$ cat config.mk
export PLATFORM = asap7
export DESIGN_NAME = tdc_hw_stats
export DESIGN_NICKNAME = d
export VERILOG_FILES = /design/src/rtl/tdc_hw_stats_pkg.sv /design/src/rtl/tdc_hw_stats.sv
export SDC_FILE = /design/constraint.sdc
export NUM_CORES = 1
export LEC_CHECK = 0
export ABC_AREA = 1
export BUFFER_PORTS_ARGS = -buffer_cell BUFx2_ASAP7_75t_R
export CAP_MARGIN = 10
export CORE_ASPECT_RATIO = 0.75
export CORE_UTILIZATION = 42
export CORNER = TC
export DETAILED_ROUTE_END_ITERATION = 7
export PLACE_DENSITY = 0.66
export SYNTH_ARGS = -nofsm -noshare
export SYNTH_HDL_FRONTEND = slang
export SYNTH_SLANG_ARGS = --single-unit
$ cat constraint.sdc
# times in ps, capacitances in fF
create_clock -name clk_launch -period 330 [get_ports clk_launch]
set_clock_uncertainty 15 [all_clocks]
set_input_delay 82.5 -clock clk_launch [delete_from_list [all_inputs] [get_ports clk_launch]]
set_output_delay 82.5 -clock clk_launch [all_outputs]
set_load 2 [all_outputs]
$ cat src/rtl/tdc_hw_stats_pkg.sv
// Shared types and constants for the TDC Hamming-weight statistics engine.
package tdc_hw_stats_pkg;

  typedef enum logic [1:0] {
    IDLE  = 2'd0,
    ACCUM = 2'd1,
    DONE  = 2'd2
  } state_e;

  localparam logic [1:0] RD_MEAN = 2'd0;
  localparam logic [1:0] RD_MIN  = 2'd1;
  localparam logic [1:0] RD_MAX  = 2'd2;
  localparam logic [1:0] RD_SAT  = 2'd3;

  localparam int         HW_W_DEF    = 7;
  localparam logic [6:0] HW_MAX      = 7'd127;
  localparam logic [7:0] SAT_CNT_MAX = 8'd255;

  // Readout multiplexer over the four zero-extended results.
  function automatic logic [7:0] rd_pick(input logic [1:0] sel,
                                         input logic [7:0] mean,
                                         input logic [7:0] min_v,
                                         input logic [7:0] max_v,
                                         input logic [7:0] sat);
    logic [7:0] r;
    case (sel)
      RD_MEAN: r = mean;
      RD_MIN:  r = min_v;
      RD_MAX:  r = max_v;
      RD_SAT:  r = sat;
      default: r = 8'd0;
    endcase
    return r;
  endfunction

endpackage

$ cat src/rtl/tdc_hw_stats.sv
// Windowed min/max/mean/saturation statistics over 2^LOG2_N valid TDC
// Hamming-weight samples, frozen for slow readout through an 8-bit port.
module tdc_hw_stats
  import tdc_hw_stats_pkg::*;
#(
  parameter int HW_W   = 7,
  parameter int LOG2_N = 8,
  parameter int SUM_W  = HW_W + LOG2_N
) (
  input  logic            clk_launch,
  input  logic            rst_n,
  input  logic            start,
  input  logic            hw_valid,
  input  logic [HW_W-1:0] hw,
  input  logic [1:0]      rd_sel,
  input  logic            rd_ack,
  output logic            busy,
  output logic            done,
  output logic [7:0]      rd_data
);

  localparam logic [HW_W-1:0]   HW_TOP   = {HW_W{1'b1}};
  localparam logic [LOG2_N-1:0] CNT_LAST = {LOG2_N{1'b1}};

  state_e            state_r;
  logic [HW_W-1:0]   hw_q_r;
  logic              valid_q_r;
  logic [SUM_W-1:0]  sum_r;
  logic [LOG2_N-1:0] cnt_r;
  logic [HW_W-1:0]   min_r;
  logic [HW_W-1:0]   max_r;
  logic [7:0]        sat_r;
  logic              busy_r;
  logic              done_r;
  logic [7:0]        rd_data_r;

  logic              acc_en_s;
  logic              last_s;
  logic [SUM_W-1:0]  sum_nx_s;
  logic [HW_W-1:0]   min_nx_s;
  logic [HW_W-1:0]   max_nx_s;
  logic [7:0]        sat_nx_s;
  logic [7:0]        mean8_s;
  logic [7:0]        min8_s;
  logic [7:0]        max8_s;
  logic [7:0]        rd_mux_s;

  // Next-value datapath; the mux sees post-update values so rd_data is
  // already valid on the edge that enters DONE.
  always_comb begin
    acc_en_s = (state_r == ACCUM) && valid_q_r;
    last_s   = acc_en_s && (cnt_r == CNT_LAST);
    sum_nx_s = acc_en_s ? (sum_r + {{LOG2_N{1'b0}}, hw_q_r}) : sum_r;
    min_nx_s = (acc_en_s && (hw_q_r < min_r)) ? hw_q_r : min_r;
    max_nx_s = (acc_en_s && (hw_q_r > max_r)) ? hw_q_r : max_r;
    sat_nx_s = (acc_en_s && ((hw_q_r == {HW_W{1'b0}}) || (hw_q_r == HW_TOP))
                && (sat_r != SAT_CNT_MAX)) ? (sat_r + 8'd1) : sat_r;
    mean8_s  = 8'd0;
    min8_s   = 8'd0;
    max8_s   = 8'd0;
    mean8_s[HW_W-1:0] = sum_nx_s[SUM_W-1:LOG2_N];
    min8_s[HW_W-1:0]  = min_nx_s;
    max8_s[HW_W-1:0]  = max_nx_s;
    rd_mux_s = rd_pick(rd_sel, mean8_s, min8_s, max8_s, sat_nx_s);
  end

  // Control FSM, input stage, statistics registers and registered outputs.
  always_ff @(posedge clk_launch) begin
    if (!rst_n) begin
      state_r   <= IDLE;
      hw_q_r    <= {HW_W{1'b0}};
      valid_q_r <= 1'b0;
      sum_r     <= {SUM_W{1'b0}};
      cnt_r     <= {LOG2_N{1'b0}};
      min_r     <= HW_TOP;
      max_r     <= {HW_W{1'b0}};
      sat_r     <= 8'd0;
      busy_r    <= 1'b0;
      done_r    <= 1'b0;
      rd_data_r <= 8'd0;
    end else if (start) begin
      // start wins in every state and also drops the sample in flight
      state_r   <= ACCUM;
      hw_q_r    <= {HW_W{1'b0}};
      valid_q_r <= 1'b0;
      sum_r     <= {SUM_W{1'b0}};
      cnt_r     <= {LOG2_N{1'b0}};
      min_r     <= HW_TOP;
      max_r     <= {HW_W{1'b0}};
      sat_r     <= 8'd0;
      busy_r    <= 1'b1;
      done_r    <= 1'b0;
      rd_data_r <= 8'd0;
    end else begin
      hw_q_r    <= hw;
      valid_q_r <= hw_valid;
      case (state_r)
        IDLE: begin
          busy_r    <= 1'b0;
          done_r    <= 1'b0;
          rd_data_r <= 8'd0;
        end
        ACCUM: begin
          rd_data_r <= 8'd0;
          if (acc_en_s) begin
            sum_r <= sum_nx_s;
            min_r <= min_nx_s;
            max_r <= max_nx_s;
            sat_r <= sat_nx_s;
            cnt_r <= cnt_r + {{(LOG2_N-1){1'b0}}, 1'b1};
          end else begin
            cnt_r <= cnt_r;
          end
          if (last_s) begin
            state_r   <= DONE;
            busy_r    <= 1'b0;
            done_r    <= 1'b1;
            rd_data_r <= rd_mux_s;
          end else begin
            busy_r    <= 1'b1;
          end
        end
        DONE: begin
          if (rd_ack) begin
            state_r   <= IDLE;
            done_r    <= 1'b0;
            rd_data_r <= 8'd0;
          end else begin
            rd_data_r <= rd_mux_s;
          end
        end
        default: begin
          state_r   <= IDLE;
          busy_r    <= 1'b0;
          done_r    <= 1'b0;
          rd_data_r <= 8'd0;
        end
      endcase
    end
  end

  assign busy    = busy_r;
  assign done    = done_r;
  assign rd_data = rd_data_r;

endmodule
==> results.txt <==
The worst setup path is of the reg -> reg kind. The routed length on M3 came out at 544 µm. The max-slew violation count came out at 0. Measured against its own limit, the worst slew margin works out to 76.29%. Summing internal, switching and leakage power gives 556.5 µW. The floorplan step set the die width to 15.92 µm. The number of sinks handled by clock tree synthesis is 65. The DRC violation count after routing came out at 0. The run finished, with violations left.

The register-to-register setup slack is -0.9 ps. The signal arrival time at the worst endpoint is 366 ps. The length of the first detailed-routing pass in iterations came out at 3. The via-per-instance ratio came out at 6.618. The worst register-to-register path begins at hw_q_r[4]. The net count of the mapped netlist is 508. The worst hold-check slack came out at 16.27 ps. The final layout contains 576 nets. After synthesis, the netlist uses 39 different library cells. The number of clock buffers inserted by TritonCTS is 9. The TritonCTS clock tree is done.

The power density over cell area came out at 7813 nW/µm². The register area share after synthesis came out at 31.06%. The global placer's final weighted congestion is 0.5708. The routed length on M4 is 92 µm.

The count of pins on the block boundary is 24. Setup repair after global routing could not meet its margin everywhere. The final-report hold violation count came out at 0. The number of synthesized register bits is 65. In this run the biggest area consumer among cell types represents 31.06% of the synthesized area.

The net switching component of the power is 130.9 µW. The total detailed-routing wirelength came out at 1179 µm. The final reports fail on negative setup slack. The measured slew at the worst slew-check pin is 75.86 ps. The root buffer cell chosen for the clock tree is BUFx4_ASAP7_75t_R. The layout overhead on the synthesized area came out at 16.70%. The filler cell count in the final layout came out at 721. The largest voltage drop on the vdd net is 3.532 mV. By area the synthesized netlist is led by DFFHQNx1_ASAP7_75t_R (31%), NAND2x1_ASAP7_75t_R (7.9%), AOI21x1_ASAP7_75t_R (7.5%). The number of vias in the routed layout came out at 4249. The initial utilization of the core area, before any placement, comes to 42.86%. The core region is 142.4 µm².

The number of H-tree levels is 3. The maximum number of pins on one net before global-route repair is 25. The mapped netlist covers 61.03 µm². The fraction of power spent switching nets came out at 23.53%. The number of failing setup endpoints in the final timing report came out at 1.

The fraction of layout instances using a drive strength above 1 came out at 31.80%. The die is 12.44 µm tall. For this run, the top clock speed supported by timing is 3.022 GHz.

The critical path startpoint category is a register. The number of global-route vias before repair came out at 4041. The largest fanout on the critical path came out at 6. The cell count of the worst hold path came out at 2.

The relative contribution of sequential cells to total power is 42.5%. The global-route wire length before repair is 1919 µm. The clock latency on the worst-skew pair came out at 64 ps. The number of buffers added to fix hold violations after cts came out at 0.

Global routing consumed, over all layers together, 7.721% of the routing resources. The violation count after the first detailed-routing iteration is 49. Of the total power, combinational logic draws 10.7%. Dividing the synthesized area by the synthesized cell count gives 0.1238 µm².

The overall die area came out at 198.0 µm². After technology mapping, the gate count stands at 493. After layout, the minimum clock period comes to 330.9 ps. Summed over all instances, the cell type with the most area after synthesis is DFFHQNx1_ASAP7_75t_R.

Once routing completed, OpenROAD measured the worst setup slack at -0.9282 ps. The final antenna diode count is 0. In this run the most critical hold path is launched from hw[4].

The internal power of the cells totals 425.5 µW. The worst setup path is captured at a register. The sum of net half-perimeters after detailed placement came out at 929.9 µm. At the placement stage, the worst setup path has a slack of -4.059 ps. STA puts the critical path data required time at 365 ps. In this run the deepest clock path goes through 2 buffers.

The count of standard-cell rows is 38. The leakage power came out at 68.87 nW. The part of the power in the clock network is 46.7%. The worst register-to-register path ends at rd_data[2]. The remaining antenna violation count is 0. The routed length on M2 came out at 518 µm. For the worst flop-to-flop path, the logic depth is 10.

The share of the clock period used by the worst path is 100.3%. The clock slew at the register clock pins of the worst setup and hold paths came out at 22 ps. The class of the tightest hold or removal check is in -> reg. After detailed routing, the average wire length per cell comes to 1.836 µm. The number of violations of the max-capacitance limit came out at 0.

The number of buffers added on ports is 23. The worst hold path terminates at hw_q_r[4]. The number of warnings printed during yosys synthesis came out at 1. For this run the aggregate overflow at the end of global routing stands at 0.
registers in the layout (all words and copies together) (netlist names):
name	cells
state_r	2
rd_data	8
min_r	7
valid_q_r	1
sat_r	8
done	1
sum_r	15
hw_q_r	7
cnt_r	8
busy	1
max_r	7
critical path: stages, from the launching register on:
cell and delay, ps:
DFFHQNx2_ASAP7_75t_R 75, BUFx6f_ASAP7_75t_R 30, XOR2x1_ASAP7_75t_R 30, AOI21x1_ASAP7_75t_R 21
NAND2x1_ASAP7_75t_R 14, AOI21x1_ASAP7_75t_R 23, BUFx6f_ASAP7_75t_R 23, NOR3x2_ASAP7_75t_R 15
XOR2x2_ASAP7_75t_R 41, OAI21x1_ASAP7_75t_R 12, AOI21x1_ASAP7_75t_R 15
metrics by stage:
step                cell area (µm²)  TNS, ps  utilization [%]  std cells
finish                        71.22  -0.9282            50.02        642
detailed placement            66.85   -8.221            46.95        615
floorplan                     61.03        0                -        493
global placement              66.85   -2.455            46.95        615
CTS                           70.23        0            49.32        634
global route                  71.22   -34.41            50.02        642
logic make-up after synthesis:
logic type               after synthesis  share of synthesized area (%)
XOR/XNOR                              21                          5.614
flip-flops                            65                          31.06
AO/OA/AOI/OAI                        115                          21.45
adder cells (fa/ha/maj)                2                         0.5495
buffers and inverters                 93                          8.887
AND/OR/NAND/NOR                      197                          32.44
power groups by stage:
| stage | Combinational [mW] | Clock, mW | Sequential (mW) |
|---|---|---|---|
| 2_1_floorplan | 0.0469 | 0 | 0.246 |
| 3_3_place_gp | 0.0569 | 0 | 0.247 |
| 3_5_place_dp | 0.0572 | 0 | 0.247 |
| 4_1_cts | 0.0581 | 0.265 | 0.237 |
| 5_1_grt | 0.0626 | 0.271 | 0.237 |
| 6_report | 0.0598 | 0.260 | 0.237 |
routing by layer:
| metal | up-vias | share of wire (%) | GRT usage, % |
|---|---|---|---|
| M7 | - | 0 | 0 |
| M6 | 0 | 0 | 0 |
| M5 | 0 | 2.0 | 1.830 |
| M4 | 26 | 7.8 | 2.026 |
| M3 | 193 | 46 | 14.37 |
| M2 | 2325 | 44 | 19.51 |
| M1 | 1705 | - | - |
Yosys cell counts, drive strengths merged:
master	instances
OAI22	1
NOR2	55
INV	76
DFFHQN	65
NAND3	8
AOI211	2
MAJ	1
AOI22	6
OR3	13
BUF	17
AO21	18
AND4	3
OA22	2
OR5	1
FA	1
NAND2	60
AOI21	39
NOR3	12
XOR2	14
AO22	1
OR2	1
AND3	20
OA21	13
OAI21	33
AND2	24
XNOR2	7
layout make-up:
| cell class | count | area (µm²) | share of cell area (%) |
|---|---|---|---|
| clock inverters | 2 | 0.1750 | 0.2456 |
| flip-flops and latches | 65 | 18.97 | 26.63 |
| multi-input cells | 335 | 37.02 | 51.98 |
| repair buffers | 74 | 6.663 | 9.355 |
| inverters | 76 | 3.543 | 4.974 |
| well taps | 76 | 2.216 | 3.112 |
| clock buffers | 14 | 2.639 | 3.705 |
placed cells by master, fill, tap and decap left out, drive strengths merged, types with 13 or more instances in the layout:
master,instances
BUF,88
AND2,24
OA21,13
AO21,18
AOI21,39
DFFHQN,65
AND3,20
XOR2,14
NAND2,60
NOR2,55
OAI21,33
INV,78
OR3,13
repair_timing:
item,in CTS,in global routing
resized for setup,4,7
endpoints found under the hold margin,0,0
pin swaps,1,3
setup endpoints to repair,5,7
setup buffers,3,8
worst max-delay path by stage:
stage | startpoint | endpoint | slack, ps | depth (start not counted)
floorplan | rst_n | sum_r[5] | 13 | 7
global placement | hw_q_r[5] | rd_data[5] | -1 | 11
detailed placement | hw_q_r[4] | rd_data[0] | -4 | 10
CTS | hw_q_r[4] | rd_data[2] | 0.8 | 10
global route | hw_q_r[4] | rd_data[2] | -9 | 12
finish | hw_q_r[4] | rd_data[2] | -0.9 | 10
(Power assumes the default switching activity.)
